## src/rtl/bnn_load_ctrl.sv

```systemverilog
// Nibble-serial loader for NUM_NEURONS weight/threshold slots: W_LO, W_HI, THR nibbles then a one-cycle write.
// Define BNN_LOAD_PARITY_EN to add a fourth XOR check nibble per neuron (CHK state).
module bnn_load_ctrl #(
  parameter int NUM_NEURONS = 8,
  parameter int TIMEOUT     = 255,
  localparam int AW = (NUM_NEURONS > 1) ? $clog2(NUM_NEURONS) : 1
) (
  input  logic          clk,
  input  logic          rst_n,
  input  logic          start,
  input  logic          nib_valid,
  input  logic [3:0]    nib_data,
  output logic          nib_ready,
  output logic          wr_en,
  output logic [AW-1:0] wr_addr,
  output logic [7:0]    wr_weight,
  output logic [3:0]    wr_thresh,
  output logic          busy,
  output logic          done,
  output logic          err,
  output logic          infer_en
);

  localparam int TW = (TIMEOUT > 1) ? $clog2(TIMEOUT + 1) : 1;
  localparam logic [AW-1:0] LAST_IDX = AW'(NUM_NEURONS - 1);
  localparam logic [TW-1:0] IDLE_LIM = TW'(TIMEOUT - 1);

  typedef enum logic [2:0] {
    IDLE,
    W_LO,
    W_HI,
    THR,
`ifdef BNN_LOAD_PARITY_EN
    CHK,
`endif
    WRITE,
    DONE,
    ERR
  } state_t;

  state_t        state, state_d;
  logic [AW-1:0] idx;
  logic [TW-1:0] idle_cnt;
  logic [7:0]    w_asm;
  logic [3:0]    thr_src;
  logic          xfer, starved, start_acc, ld_out;

`ifdef BNN_LOAD_PARITY_EN
  logic [3:0] th_asm;
  logic       chk_ok;
  assign chk_ok  = (nib_data == (w_asm[3:0] ^ w_asm[7:4] ^ th_asm));
  assign thr_src = th_asm;
`else
  assign thr_src = nib_data;
`endif

  assign xfer    = nib_valid & nib_ready;
  // the counter is about to reach TIMEOUT on this idle cycle
  assign starved = ~nib_valid & (idle_cnt == IDLE_LIM);

  assign wr_en    = (state == WRITE);
  assign wr_addr  = idx;
  assign done     = (state == DONE);
  assign err      = (state == ERR);
  assign infer_en = (state == DONE);

  always_comb begin
    state_d   = state;
    nib_ready = 1'b0;
    busy      = 1'b0;
    start_acc = 1'b0;
    ld_out    = 1'b0;
    case (state)
      IDLE, DONE, ERR: begin
        if (start) begin
          state_d   = W_LO;
          start_acc = 1'b1;
        end
      end
      W_LO: begin
        nib_ready = 1'b1;
        busy      = 1'b1;
        if (nib_valid)    state_d = W_HI;
        else if (starved) state_d = ERR;
      end
      W_HI: begin
        nib_ready = 1'b1;
        busy      = 1'b1;
        if (nib_valid)    state_d = THR;
        else if (starved) state_d = ERR;
      end
      THR: begin
        nib_ready = 1'b1;
        busy      = 1'b1;
`ifdef BNN_LOAD_PARITY_EN
        if (nib_valid)    state_d = CHK;
        else if (starved) state_d = ERR;
`else
        if (nib_valid) begin
          state_d = WRITE;
          ld_out  = 1'b1;
        end else if (starved) begin
          state_d = ERR;
        end
`endif
      end
`ifdef BNN_LOAD_PARITY_EN
      CHK: begin
        nib_ready = 1'b1;
        busy      = 1'b1;
        if (nib_valid) begin
          state_d = chk_ok ? WRITE : ERR;
          ld_out  = chk_ok;
        end else if (starved) begin
          state_d = ERR;
        end
      end
`endif
      WRITE: begin
        busy    = 1'b1;
        state_d = (idx == LAST_IDX) ? DONE : W_LO;
      end
      default: state_d = IDLE;
    endcase
  end

  always_ff @(posedge clk or negedge rst_n) begin
    if (!rst_n) begin
      state     <= IDLE;
      idx       <= '0;
      idle_cnt  <= '0;
      w_asm     <= '0;
      wr_weight <= '0;
      wr_thresh <= '0;
`ifdef BNN_LOAD_PARITY_EN
      th_asm    <= '0;
`endif
    end else begin
      state <= state_d;
      if (start_acc)
        idx <= '0;
      else if (state == WRITE && idx != LAST_IDX)
        idx <= idx + AW'(1);
      if (start_acc || xfer || !nib_ready)
        idle_cnt <= '0;
      else
        idle_cnt <= idle_cnt + TW'(1);
      if (xfer && state == W_LO) w_asm[3:0] <= nib_data;
      if (xfer && state == W_HI) w_asm[7:4] <= nib_data;
`ifdef BNN_LOAD_PARITY_EN
      if (xfer && state == THR) th_asm <= nib_data;
`endif
      // output registers only change when a complete neuron is committed
      if (ld_out) begin
        wr_weight <= w_asm;
        wr_thresh <= thr_src;
      end
    end
  end

endmodule

```

## config.mk

```make
export PLATFORM = ihp-sg13g2
export DESIGN_NAME = bnn_load_ctrl
export DESIGN_NICKNAME = d
export VERILOG_FILES = /design/src/rtl/bnn_load_ctrl.sv
export SDC_FILE = /design/constraint.sdc
export NUM_CORES = 1
export LEC_CHECK = 0
export ABC_CLOCK_PERIOD_IN_PS = 800
export BUFFER_PORTS_ARGS = -buffer_cell sg13g2_buf_2
export CAP_MARGIN = 20
export CORE_MARGIN = 20
export CORE_UTILIZATION = 50
export CTS_BUF_LIST = sg13g2_buf_8 sg13g2_buf_16
export DETAILED_ROUTE_END_ITERATION = 8
export GPL_ROUTABILITY_DRIVEN = 0
export GPL_TIMING_DRIVEN = 0
export PLACE_DENSITY = 0.77
export SYNTH_ARGS = -nofsm -noshare
export SYNTH_HDL_FRONTEND = slang
export SYNTH_SLANG_ARGS = --single-unit
```

## constraint.sdc

```tcl
create_clock -name clk -period 0.8 [get_ports clk]
set_input_delay 0.12 -clock clk [delete_from_list [all_inputs] [get_ports clk]]
set_output_delay 0.12 -clock clk [all_outputs]
set_load 0.05 [all_outputs]
```

======== Yosys cells after proc, flatten, opt, wreduce, memory -nomap -nowiden ========
Index checks and enable logic that the tools add are counted.
cells by class
  add/subtract/negate cells ............... 2
  eq/ne operators ......................... 10
  muxes and demuxes ....................... 16
  bitwise gates (word level) .............. 3
  reduce and logical (&&, ||, !) cells .... 11
operators by type and width
  cell                                                                   count
  3-bit 2-to-1 mux                                                       8
  3-bit one-hot mux with 5 select lines                                  1
  3-bit equality test, second input constant                             4
  8-bit by 1-bit adder with 8-bit output, second input constant          1
  8-bit equality test, second input constant                             1
  8-bit 2-to-1 mux                                                       1
  3-bit by 2-bit equality test with 1-bit output, second input constant  2
  1-bit 2-to-1 mux                                                       6
  3-bit OR reduction                                                     2
  4-bit OR reduction                                                     1
  3-bit by 1-bit adder with 3-bit output, second input constant          1
  3-bit by 1-bit equality test with 1-bit output, second input constant  1
  1-bit logical AND                                                      3
  3-bit logical NOT                                                      1
  3-bit inequality test, second input constant                           1
  1-bit bitwise AND                                                      2
  1-bit logical OR                                                       2
  2-bit inequality test, second input constant                           1
  2-bit nonzero test                                                     1
  1-bit logical NOT                                                      1
  1-bit NOT                                                              1
word-level totals
  bits in registers ....................... 34
  output and inout port bits .............. 21

======== Logic depth before layout (Yosys ltp) ========
Gate-level depths: netlist of run 1.
  depth after elaboration ................. 7
  mapped depth ............................ 5
  mapped depth without buffers ............ 4

======== Worst setup path before layout of run 1 ========
OpenSTA, ideal clock, no wires.
  path type ............................... register -> output
  from .................................... register state[0]
  to ...................................... output infer_en
  data arrival time ....................... 877 ps
  data required time ...................... 680 ps
  setup slack ............................. -197 ps
  cell stages (with the launch flop) ...... 4
  cell sequence ........................... dfrbpq_1 > nor2b_1 > and2_1 > buf_1
on the way
  longest elaborated chain between the ends .. 1
RTL lines
  what                    RTL line  source
  start, declared         41        state_t state, state_d;
  start signal, assigned  139       state <= state_d;
  3-bit equality test     --
  end, declared           21        output logic infer_en
No other way between the ends.

======== Final worst setup path of run 1 ========
  from .................................... register state[1]
  to ...................................... register idx[2] (netlist: wr_addr[2])
on the way
  longest elaborated chain between the ends .. 4
RTL lines
  what                                                      RTL line  source
  3-bit equality test or 3-bit logical NOT (tied branches)  73        case (state)
  3-bit OR reduction                                        73
  1-bit 2-to-1 mux                                          73
  3-bit 2-to-1 mux or 2-bit nonzero test (tied branches)    --
  end signal, assigned                                      143       idx <= idx + AW'(1);
  end, declared                                             42        logic [AW-1:0] idx;
Parallel ways exist; a longest one is shown, timed or not.
A chain may end at the register's enable or synchronous reset.

==> results of run 1 <==
==> worst max-delay path, stage by stage, from the launching register on <==
cell and delay [ns]:
dfrbpq_2 0.20, buf_8 0.08, nor2_2 0.12, nand3_1 0.13, buf_4 0.11, o21ai_1 0.11, and2_1 0.12
==> power by group through the flow <==
stage,combinational [mW],clock (mW),sequential [mW]
finish,2.86,1.34,3.48
global route,3.03,1.42,3.54
CTS,2.63,1.36,3.48
detailed placement,2.25,0,3.49
global placement,2.19,0,3.46
floorplan,1.16,0,3.96
==> synthesized netlist by cell type, types with 2 or more instances <==
library cell,count,area (sq um)
dfrbpq_1,34,1670
and2_1,5,45.4
nor2b_1,6,54.4
xnor2_1,5,72.6
nor3_1,3,27.2
nand2_1,6,43.5
mux2_1,20,363
buf_1,2,14.5
buf_2,2,18.1
nand4_1,3,32.7
nand3_1,2,18.1
and3_1,3,38.1
and4_1,2,29.0
inv_1,7,38.1
xor2_1,3,43.5
o21ai_1,6,54.4
nor2_1,13,94.3
==> per-stage QoR <==
stage | hold slack [ns] | instance area (sq um) | TNS (ns) | setup WS (ns) | utilization, %
after floorplan | 0.205 | 2880 | -0.552 | -0.0689 | -
after global placement | 0.293 | 3140 | -2.77 | -0.176 | 57.9
after detailed placement | 0.303 | 3200 | -8.67 | -0.435 | 59.1
after CTS | 0.121 | 3780 | -1.94 | -0.144 | 69.8
after global routing | 0.128 | 3900 | -5.14 | -0.239 | 72.1
final | 0.128 | 3900 | -3.46 | -0.183 | 72.1
==> layout make-up <==
| cell class | instances | area [sq um] |
|---|---|---|
| Buffer | 3 | 56.2 |
| Clock buffer | 9 | 212 |
| Clock inverter | 6 | 32.7 |
| Fill cell | 221 | 1510 |
| Inverter | 7 | 38.1 |
| Multi-Input combinational cell | 88 | 1150 |
| Sequential cell | 34 | 1680 |
| Timing Repair Buffer | 61 | 735 |
==> flip-flops by register name, indices dropped and copies added (netlist names) <==
signal / count
w_asm: 8
wr_thresh: 4
wr_addr: 3
state: 3
wr_weight: 8
idle_cnt: 8
==> placed cells by master (no fill, tap or decap), types with 4 or more instances in the layout <==
cell,count
dfrbpq_2,8
nor2b_2,5
dfrbpq_1,26
buf_8,21
nor2_2,10
mux2_1,20
nand2_1,4
xnor2_1,5
nor2_1,4
buf_1,23
inv_1,13
o21ai_1,6
buf_2,26
==> cell families (layout without fill, tap and decap cells) <==
| family | count (synthesis) | in the layout |
|---|---|---|
| flops | 34 | 34 |
| simple gates | 49 | 49 |
| mux | 21 | 21 |
| buf+inv | 13 | 86 |
| xor+xnor | 8 | 8 |
| compound gates | 10 | 10 |
==> layer usage <==
layer / vias to the layer above / part of all wire [%]
Metal2: 560 / 58
Metal4: 0 / 3.5
Metal5: - / 0
Metal3: 31 / 39
Metal1: 633 / -
==> what timing repair did <==
action,4_1_cts,5_1_grt
setup buffers,19,6
resized for setup,36,18
pin swaps,9,14
endpoints found under the setup margin,40,40
hold buffers,0,0
==> path summary, 6_finish.rpt <==
kind	endpoint	start	slack (ns)
worst max-delay path	wr_addr[2]$_DFFE_PN0P_	state[1]$_DFFE_PN0P_	-0.18
worst min-delay path	wr_addr[1]$_DFFE_PN0P_	start	0.13
worst max register to register	wr_addr[2]$_DFFE_PN0P_	state[1]$_DFFE_PN0P_	-0.18
worst min register to register	idle_cnt[0]$_DFF_PN0_	idle_cnt[0]$_DFF_PN0_	0.31
max in group asynchronous	idle_cnt[7]$_DFF_PN0_	rst_n	0.23
min in group asynchronous	idle_cnt[6]$_DFF_PN0_	rst_n	0.41
==> insert_results.sql, run 1 <==
INSERT INTO impl_metrics (metric_group, metric, value, unit) VALUES
('power_and_ir_drop', 'power.ir.vdd_worst', '0.0110', 'V'),
('synth', 'portion_of_netlist_area_occupied_by_mux_cells', '13.4', '%'),
('setup_path', 'r2r.worst_path.cells', '6', ''),
('clock_tree', 'cts-root-buf', 'buf_8', ''),
('run', 'max-cap-violations', '0', ''),
('power_and_ir_drop', 'power.density_cell_area', '1970', 'mW/mm^2'),
('synth', 'syn-instance-count', '135', ''),
('global_routing', 'metal4_usage', '0', '%'),
('hold_path', 'hold_depth', '2', ''),
('global_routing', 'maximum_number_of_pins_on_one_net_before_global_route_repair', '9', ''),
('synth', 'synthesis.area_per_instance', '21.2', 'sq um'),
('detailed_routing', 'via_count', '1224', ''),
('die', 'fp.dieArea', '0.0134', 'sq mm'),
('timing', 'timing.final.crit_share', '123', '%'),
('timing', 'post-route-worst-setup-slack', '-0.183', 'ns'),
('synth', 'ys_dominant_reg_cell', 'dfrbpq_1', ''),
('power_and_ir_drop', 'power.total', '7.68', 'mW'),
('clock_tree', 'clock_tree_from_tritoncts', 'done', ''),
('detailed_routing', 'metal2Wirelength', '3.21', 'mm'),
('setup_path', 'worst_ep_arrival_time', '1.03', 'ns'),
('synth', 'synth_area', '0.00286', 'sq mm'),
('power_and_ir_drop', 'power_frac_clock', '17.5', '%'),
('power_and_ir_drop', 'swShare', '29.2', '%'),
('global_routing', 'grt_antenna_before_repair', '0', ''),
('power_and_ir_drop', 'pwr-share-comb', '37.3', '%'),
('clock_tree', 'tritoncts.num_buffers', '9', ''),
('die', 'starting_density', '52.9', '%'),
('cells_and_area', 'n_diodes', '0', ''),
('clock_tree', 'numClockSinks', '34', ''),
('synth', 'syn-num-nets', '143', ''),
('synth', 'yosys_reg_bits', '34', ''),
('power_and_ir_drop', 'internal_power', '5.44', 'mW'),
('synth', 'synth-simple-area-share', '15.9', '%'),
('global_routing', 'metal3_usage', '8.29', '%'),
('timing', 'timing.final.crit_period', '0.983', 'ns'),
('synth', 'dominant_combinational_cell_family_by_area_after_synthesis', 'simple AND/OR/NAND/NOR gates', ''),
('status', 'run_status', 'complete, but fails checks', ''),
('detailed_routing', 'metal4RoutedLength', '192', 'um'),
('power_and_ir_drop', 'share_seq_of_total_power', '45.3', '%'),
('cells_and_area', 'post_route_cells_drive_above_1_share', '41.3', '%'),
('die', 'boundaryPins', '29', ''),
('timing', 'grt_setup_unrepaired', 'true', ''),
('die', 'die_width', '116', 'um'),
('detailed_routing', 'drc_errors', '0', ''),
('setup_path', 'worst_ep_required_time', '0.85', 'ns'),
('detailed_routing', 'route.detailed.vias_per_inst', '5.88', ''),
('timing', 'fanout_violations', '0', ''),
('power_and_ir_drop', 'netSwitchingPower', '2.24', 'mW'),
('global_routing', 'grt_overflow', '0', ''),
('clock_tree', 'clkSlewWorstSetupHoldPaths', '0.03', 'ns'),
('global_routing', 'grt_most_used_layer', 'Metal2', ''),
('setup_path', 'timing.critical_path.to_type', 'flop', ''),
('setup_path', 'worst-path-max-fanout', '6', ''),
('status', 'violated_checks', 'negative setup slack', ''),
('detailed_routing', 'first_iter_violations', '155', ''),
('synth', 'synthDistinctLibCells', '30', ''),
('detailed_routing', 'wire_per_inst', '26.8', 'um'),
('placement', 'hpwlAfterDp', '3.58', 'mm'),
('global_routing', 'grt_first_pass_wirelength', '8.53', 'mm'),
('global_routing', 'via_count_of_the_first_global_routing_pass', '1257', ''),
('timing', 'total_of_endpoints_with_negative_setup_slack_in_the_final_report', '40', ''),
('clock_tree', 'clkLatencyLatePin', '0.17', 'ns'),
('synth', 'synthXorXnorAreaFrac', '4.06', '%'),
('die', 'tap_cells', '0', ''),
('clock_tree', 'cts_htree_levels', '3', ''),
('placement', 'numPlacedInstances', '172', ''),
('synth', 'synth_compound_area_share', '3.55', '%'),
('detailed_routing', 'metal3WireLength', '2.16', 'mm'),
('timing', 'fmax', '1020', 'MHz'),
('hold_path', 'min_path_type', 'input port to flop', ''),
('cells_and_area', 'design.final.nets', '212', '');
No activity file was read; power rests on OpenSTA's default activity.
==> inputs of run 2 (changes only) <==
--- a/config.mk
+++ b/config.mk
@@ -7,13 +7,11 @@
 export LEC_CHECK = 0
 export ABC_CLOCK_PERIOD_IN_PS = 800
 export BUFFER_PORTS_ARGS = -buffer_cell sg13g2_buf_2
-export CAP_MARGIN = 20
 export CORE_MARGIN = 20
 export CORE_UTILIZATION = 50
 export CTS_BUF_LIST = sg13g2_buf_8 sg13g2_buf_16
 export DETAILED_ROUTE_END_ITERATION = 8
 export GPL_ROUTABILITY_DRIVEN = 0
-export GPL_TIMING_DRIVEN = 0
 export PLACE_DENSITY = 0.77
 export SYNTH_ARGS = -nofsm -noshare
 export SYNTH_HDL_FRONTEND = slang
==> insert_results.sql, run 2 (same netlist as run 1, synthesis figures left out) <==
INSERT INTO impl_metrics (metric_group, metric, value, unit) VALUES
('status', 'run_status', 'complete, but fails checks', ''),
('status', 'violated_checks', 'negative setup slack', ''),
('hold_path', 'min_path_type', 'input port to flop', ''),
('clock_tree', 'cts_htree_levels', '3', ''),
('timing', 'timing.slew.headroom', '93.6', '%'),
('detailed_routing', 'first_iter_violations', '65', ''),
('placement', 'numPlacedInstances', '187', ''),
('timing', 'report.final.slew_viol_count', '0', ''),
('setup_path', 'worst_setup_path_start_kind', 'flop', ''),
('clock_tree', 'numClockSinks', '34', ''),
('timing', 'fmax', '1050', 'MHz'),
('power_and_ir_drop', 'internal_power', '5.38', 'mW'),
('detailed_routing', 'antenna_violating_nets_post_route', '0', ''),
('die', 'core-area', '0.00541', 'sq mm'),
('global_routing', 'metal2_usage', '15.2', '%'),
('clock_tree', 'clkLatencyLatePin', '0.17', 'ns'),
('timing', 'worst-slew-pin-transition', '0.161', 'ns'),
('run', 'max-cap-violations', '0', ''),
('clock_tree', 'tritoncts.num_buffers', '9', ''),
('power_and_ir_drop', 'pwr-share-comb', '36.6', '%'),
('timing', 'post-route-worst-setup-slack', '-0.153', 'ns'),
('global_routing', 'metal3_usage', '7.45', '%'),
('timing', 'timing.final.crit_share', '119', '%'),
('setup_path', 'setup.worst_path.class', 'flop to output pin', ''),
('clock_tree', 'clkSlewWorstSetupHoldPaths', '0.03', 'ns'),
('power_and_ir_drop', 'share_seq_of_total_power', '45.5', '%'),
('timing', 'grt_setup_unrepaired', 'true', ''),
('placement', 'hpwlAfterDp', '3.74', 'mm'),
('global_routing', 'grt_overflow', '0', ''),
('global_routing', 'maximum_number_of_pins_on_one_net_before_global_route_repair', '9', ''),
('placement', 'placement.setup.worst_slack', '-0.0859', 'ns'),
('setup_path', 'timing.critical_path.to_type', 'output pin', ''),
('setup_path', 'worst-path-max-fanout', '5', ''),
('detailed_routing', 'via_count', '1208', ''),
('detailed_routing', 'drc_errors', '0', ''),
('timing', 'finalClockSkew', '0.00418', 'ns'),
('detailed_routing', 'wire_per_inst', '23.6', 'um'),
('cells_and_area', 'most-common-layout-cells', 'buf_2 (35), dfrbpq_1 (29), buf_1 (26)', ''),
('detailed_routing', 'drt-total-wl', '5.12', 'mm'),
('cells_and_area', 'area_delta_synth_final', '34.6', '%'),
('cells_and_area', 'top_registers', 'idle_cnt (8), w_asm (8), wr_weight (8)', ''),
('cells_and_area', 'n_diodes', '0', ''),
('power_and_ir_drop', 'p_leak', '129', 'nW'),
('global_routing', 'globalRouteTotalUtil', '5.40', '%'),
('clock_tree', 'clock_tree_from_tritoncts', 'done', ''),
('power_and_ir_drop', 'netSwitchingPower', '2.21', 'mW'),
('power_and_ir_drop', 'swShare', '29.1', '%'),
('global_routing', 'metal4_usage', '0', '%'),
('die', 'fp.dieArea', '0.0134', 'sq mm'),
('setup_path', 'worst_ep_arrival_time', '0.83', 'ns'),
('placement', 'io_buffer_count', '28', ''),
('timing', 'fanout_violations', '0', ''),
('global_routing', 'grt_most_used_layer', 'Metal2', ''),
('timing', 'total_of_endpoints_with_negative_setup_slack_in_the_final_report', '36', ''),
('cells_and_area', 'layout.cells.most_common', 'buf_2', ''),
('power_and_ir_drop', 'power.ir.vdd_worst', '0.0166', 'V'),
('power_and_ir_drop', 'power.density_cell_area', '1970', 'mW/mm^2'),
('global_routing', 'grt_first_pass_wirelength', '8.03', 'mm'),
('detailed_routing', 'route.detailed.vias_per_inst', '5.57', ''),
('die', 'die_h', '116', 'um'),
('clock_tree', 'cts.path.max_buffers', '2', ''),
('global_routing', 'grt_antenna_before_repair', '0', ''),
('die', 'std_cell_rows', '19', ''),
('die', 'die_width', '116', 'um'),
('power_and_ir_drop', 'power_frac_clock', '17.8', '%'),
('detailed_routing', 'first_drt_pass_iteration_count', '4', ''),
('die', 'starting_density', '52.9', '%'),
('cells_and_area', 'final_cell_count_no_fill', '217', ''),
('timing', 'timing.final.crit_period', '0.953', 'ns'),
('global_routing', 'via_count_of_the_first_global_routing_pass', '1212', ''),
('setup_path', 'worst_ep_required_time', '0.68', 'ns'),
('die', 'boundaryPins', '29', ''),
('die', 'tap_cells', '0', ''),
('clock_tree', 'cts-root-buf', 'buf_8', ''),
('cells_and_area', 'design.final.nets', '220', ''),
('timing', 'report.final.hold_viol_count', '0', ''),
('cells_and_area', 'post_route_cells_drive_above_1_share', '37.8', '%');
run 2: cell types whose count changed in the layout (fill, tap and decap cells not counted), moves of 2 or more:
cell,before,now
buf_2,26,35
buf_16,2,0
buf_1,23,26
buf_8,21,19
dfrbpq_1,26,29
dfrbpq_2,8,5
nor2_1,4,7
nor2_2,10,7
run 2: timing repair:
action                     4_1_cts  5_1_grt
pin swaps                       16       14
setup endpoints to repair       35       39
cloned                           0        0
gates resized for setup         26       13
hold buffers                     0        0
setup buffers                    8        6
run 2: per-layer routing:
layer / up-vias / routed length [um]
Metal2: 555 / 3030
Metal4: 0 / 15
Metal3: 8 / 2080
Metal5: - / 0
Metal1: 645 / -
run 2: area by class of cell:
cell class | count | area, sq um
inverter | 7 | 38.1
clock buffer | 9 | 212
sequential | 34 | 1670
timing repair buffer | 72 | 757
fill | 237 | 1560
multi-input combinational | 88 | 1130
clock inverter | 7 | 38.1
run 2: power groups by stage:
stage / Sequential [mW] / Combinational, mW / Clock, mW
after floorplan: 3.96 / 1.16 / 0
after global placement: 3.45 / 2.23 / 0
after detailed placement: 3.48 / 2.27 / 0
after CTS: 3.46 / 2.61 / 1.38
after global routing: 3.52 / 2.95 / 1.44
final: 3.46 / 2.78 / 1.35
run 2: worst paths after layout:
path                       cells after the start  slack, ns                      from                  endpoint
max                                            5      -0.15      state[1]$_DFFE_PN0P_                      busy
min                                            2       0.13                     start    wr_addr[1]$_DFFE_PN0P_
max reg2reg                                    7      -0.13      state[1]$_DFFE_PN0P_      state[2]$_DFFE_PN0P_
min reg2reg                                    1       0.31  wr_thresh[0]$_DFFE_PN0P_  wr_thresh[0]$_DFFE_PN0P_
max in group asynchronous                      2       0.39                     rst_n      state[2]$_DFFE_PN0P_
min in group asynchronous                      1       0.20                     rst_n      w_asm[3]$_DFFE_PN0P_
run 2: critical path, stage by stage (launching register included):
cell and delay [ns]:
dfrbpq_2 0.20, buf_2 0.08, nor2_2 0.05, buf_2 0.10, xnor2_1 0.12, buf_8 0.12
run 2: per-stage QoR:
step | cell area (sq um) | hold WS, ns | TNS (ns) | util, % | power (mW)
6_report | 3850 | 0.130 | -2.78 | 71.1 | 7.59
5_1_grt | 3850 | 0.129 | -4.51 | 71.1 | 7.91
4_1_cts | 3730 | 0.121 | -2.14 | 69.0 | 7.45
3_5_place_dp | 3280 | 0.300 | -1.61 | 60.6 | 5.75
3_3_place_gp | 3280 | 0.294 | -1.13 | 60.6 | 5.69
2_1_floorplan | 2880 | 0.205 | -0.552 | - | 5.12
==> inputs of run 3 (changes only) <==
==> config.mk (replaced) <==
export PLATFORM = ihp-sg13g2
export DESIGN_NAME = bnn_load_ctrl
export DESIGN_NICKNAME = d
export VERILOG_FILES = /design/src/rtl/bnn_load_ctrl.sv
export SDC_FILE = /design/constraint.sdc
export NUM_CORES = 1
export LEC_CHECK = 0
export ABC_CLOCK_PERIOD_IN_PS = 1000
export BUFFER_PORTS_ARGS = -buffer_cell sg13g2_buf_2
export CORE_MARGIN = 20
export CORE_UTILIZATION = 55
export CTS_BUF_LIST = sg13g2_buf_8 sg13g2_buf_16
export DETAILED_ROUTE_END_ITERATION = 8
export GPL_ROUTABILITY_DRIVEN = 0
export PLACE_DENSITY = 0.81
export SYNTH_ARGS = -nofsm -noshare
export SYNTH_HDL_FRONTEND = slang
export SYNTH_SLANG_ARGS = --single-unit
==> constraint.sdc (replaced) <==
create_clock -name clk -period 1 [get_ports clk]
set_input_delay 0.15 -clock clk [delete_from_list [all_inputs] [get_ports clk]]
set_output_delay 0.15 -clock clk [all_outputs]
set_load 0.05 [all_outputs]
==> insert_results.sql, run 3 (same netlist as run 1, synthesis figures left out) <==
INSERT INTO impl_metrics (metric_group, metric, value, unit) VALUES
('clock_tree', 'cts.path.max_buffers', '2', ''),
('die', 'boundaryPins', '29', ''),
('clock_tree', 'clock_tree_from_tritoncts', 'done', ''),
('cells_and_area', 'layout.cells.most_common', 'dfrbpq_1', ''),
('global_routing', 'grt_overflow', '0', ''),
('cells_and_area', 'n_diodes', '0', ''),
('global_routing', 'grt_most_used_layer', 'Metal2', ''),
('run', 'max-cap-violations', '0', ''),
('placement', 'placement.setup.worst_slack', '0.0391', 'ns'),
('setup_path', 'worst_ep_arrival_time', '0.79', 'ns'),
('detailed_routing', 'drt-total-wl', '4.64', 'mm'),
('clock_tree', 'numClockSinks', '34', ''),
('placement', 'io_buffer_count', '28', ''),
('global_routing', 'globalRouteTotalUtil', '5.36', '%'),
('timing', 'timing.final.crit_period', '0.943', 'ns'),
('power_and_ir_drop', 'power.density_cell_area', '1630', 'mW/mm^2'),
('global_routing', 'maximum_number_of_pins_on_one_net_before_global_route_repair', '9', ''),
('timing', 'post-route-worst-setup-slack', '0.0574', 'ns'),
('clock_tree', 'clkLatencyLatePin', '0.16', 'ns'),
('timing', 'finalClockSkew', '0.00298', 'ns'),
('cells_and_area', 'post_route_cells_drive_above_1_share', '26.9', '%'),
('detailed_routing', 'via_count', '1081', ''),
('hold_path', 'min_path_type', 'input port to flop', ''),
('timing', 'total_of_endpoints_with_negative_setup_slack_in_the_final_report', '0', ''),
('detailed_routing', 'route.detailed.vias_per_inst', '5.81', ''),
('cells_and_area', 'final_cell_count_no_fill', '186', ''),
('die', 'starting_density', '58.8', '%'),
('global_routing', 'grt_first_pass_wirelength', '7.14', 'mm'),
('die', 'fp.dieArea', '0.0126', 'sq mm'),
('clock_tree', 'cts_htree_levels', '3', ''),
('detailed_routing', 'antenna_violating_nets_post_route', '0', ''),
('placement', 'numPlacedInstances', '171', ''),
('global_routing', 'metal2_usage', '14.1', '%'),
('timing', 'report.final.slew_viol_count', '0', ''),
('timing', 'worst-slew-pin-transition', '0.247', 'ns'),
('timing', 'timing.final.crit_share', '94.3', '%'),
('cells_and_area', 'filler_cell_count', '214', ''),
('timing', 'tns', '0', 'ns'),
('cells_and_area', 'design.final.nets', '190', ''),
('cells_and_area', 'most-common-layout-cells', 'dfrbpq_1 (31), buf_2 (25), mux2_1 (20)', ''),
('clock_tree', 'cts_stage_hold_buffer_count', '0', ''),
('timing', 'fanout_violations', '0', ''),
('global_routing', 'via_count_of_the_first_global_routing_pass', '1095', ''),
('global_routing', 'grt_antenna_before_repair', '0', ''),
('setup_path', 'worst_setup_path_start_kind', 'flop', ''),
('detailed_routing', 'first_drt_pass_iteration_count', '4', ''),
('setup_path', 'worst_ep_required_time', '0.85', 'ns'),
('detailed_routing', 'drc_errors', '0', ''),
('die', 'std_cell_rows', '18', ''),
('global_routing', 'metal4_usage', '0', '%'),
('clock_tree', 'tritoncts.num_buffers', '9', ''),
('power_and_ir_drop', 'p_leak', '114', 'nW'),
('clock_tree', 'cts_setup_buffers', '0', ''),
('detailed_routing', 'wire_per_inst', '24.9', 'um'),
('die', 'die_h', '112', 'um'),
('detailed_routing', 'first_iter_violations', '96', ''),
('timing', 'timing.slew.headroom', '90.2', '%'),
('global_routing', 'metal3_usage', '8.11', '%'),
('cells_and_area', 'top_registers', 'idle_cnt (8), w_asm (8), wr_weight (8)', ''),
('clock_tree', 'clkSlewWorstSetupHoldPaths', '0.03', 'ns'),
('cells_and_area', 'area_delta_synth_final', '20.4', '%'),
('clock_tree', 'cts-root-buf', 'buf_8', ''),
('die', 'core-area', '0.00487', 'sq mm'),
('die', 'tap_cells', '0', ''),
('status', 'run_status', 'finished clean', ''),
('die', 'die_width', '112', 'um'),
('setup_path', 'timing.critical_path.to_type', 'output pin', ''),
('setup_path', 'worst-path-max-fanout', '8', ''),
('power_and_ir_drop', 'power.ir.vdd_worst', '0.00793', 'V'),
('placement', 'hpwlAfterDp', '3.66', 'mm'),
('timing', 'report.final.hold_viol_count', '0', ''),
('setup_path', 'setup.worst_path.class', 'flop to output pin', ''),
('timing', 'fmax', '1060', 'MHz'),
('timing', 'grt_setup_unrepaired', 'false', '');
==> run 3: layout make-up <==
type	count	area [sq um]	area share (%)
clock buffer	9	212	6.16
clock inverter	6	32.7	0.948
inverter	7	38.1	1.11
multi-input combinational	88	1070	31.1
sequential	34	1670	48.5
timing repair buffer	42	421	12.2
==> run 3: power breakdown <==
| group | switching (mW) | total, mW | internal [mW] |
|---|---|---|---|
| clock | 0.367 | 1.04 | 0.677 |
| sequential | 0.238 | 2.80 | 2.56 |
| combinational | 1.02 | 1.78 | 0.757 |
==> run 3: per-stage QoR <==
| step | area (sq um) | hold slack [ns] | total power [mW] | util [%] |
|---|---|---|---|---|
| floorplan | 2860 | 0.235 | 4.07 | - |
| global placement | 3140 | 0.307 | 4.43 | 64.4 |
| detailed placement | 3140 | 0.307 | 4.50 | 64.4 |
| CTS | 3410 | 0.164 | 5.61 | 70.1 |
| global route | 3450 | 0.162 | 5.84 | 70.8 |
| finish | 3450 | 0.173 | 5.63 | 70.8 |
==> run 3: final timing paths <==
| check | startpoint | to | slack (ns) | cells after the start |
|---|---|---|---|---|
| max | state[0]$_DFFE_PN0P_ | done | 0.06 | 3 |
| min | start | wr_addr[1]$_DFFE_PN0P_ | 0.17 | 2 |
| max reg2reg | idle_cnt[2]$_DFF_PN0_ | state[2]$_DFFE_PN0P_ | 0.06 | 4 |
| min reg2reg | w_asm[5]$_DFFE_PN0P_ | wr_weight[5]$_DFFE_PN0P_ | 0.31 | 1 |
| max in group asynchronous | rst_n | wr_thresh[0]$_DFFE_PN0P_ | 0.47 | 2 |
| min in group asynchronous | rst_n | idle_cnt[4]$_DFF_PN0_ | 0.23 | 1 |
==> run 3: timing repair <==
action                     CTS  global route
cloned                       0             0
pin swaps                    0             1
setup endpoints to repair    5             8
resized for setup            5             7
hold endpoints to repair     0             0
==> run 3: per-layer routing <==
metal	wire length (um)	share of wire, %	up-vias
Metal1	-	-	583
Metal4	50	1.1	0
Metal2	2650	57	484
Metal3	1940	42	14
Metal5	0	0	-
==> run 3: critical path: stages (launching register included) <==
cell      delay [ns]
dfrbpq_2        0.23
nor2b_2         0.15
and2_1          0.12
buf_4           0.13
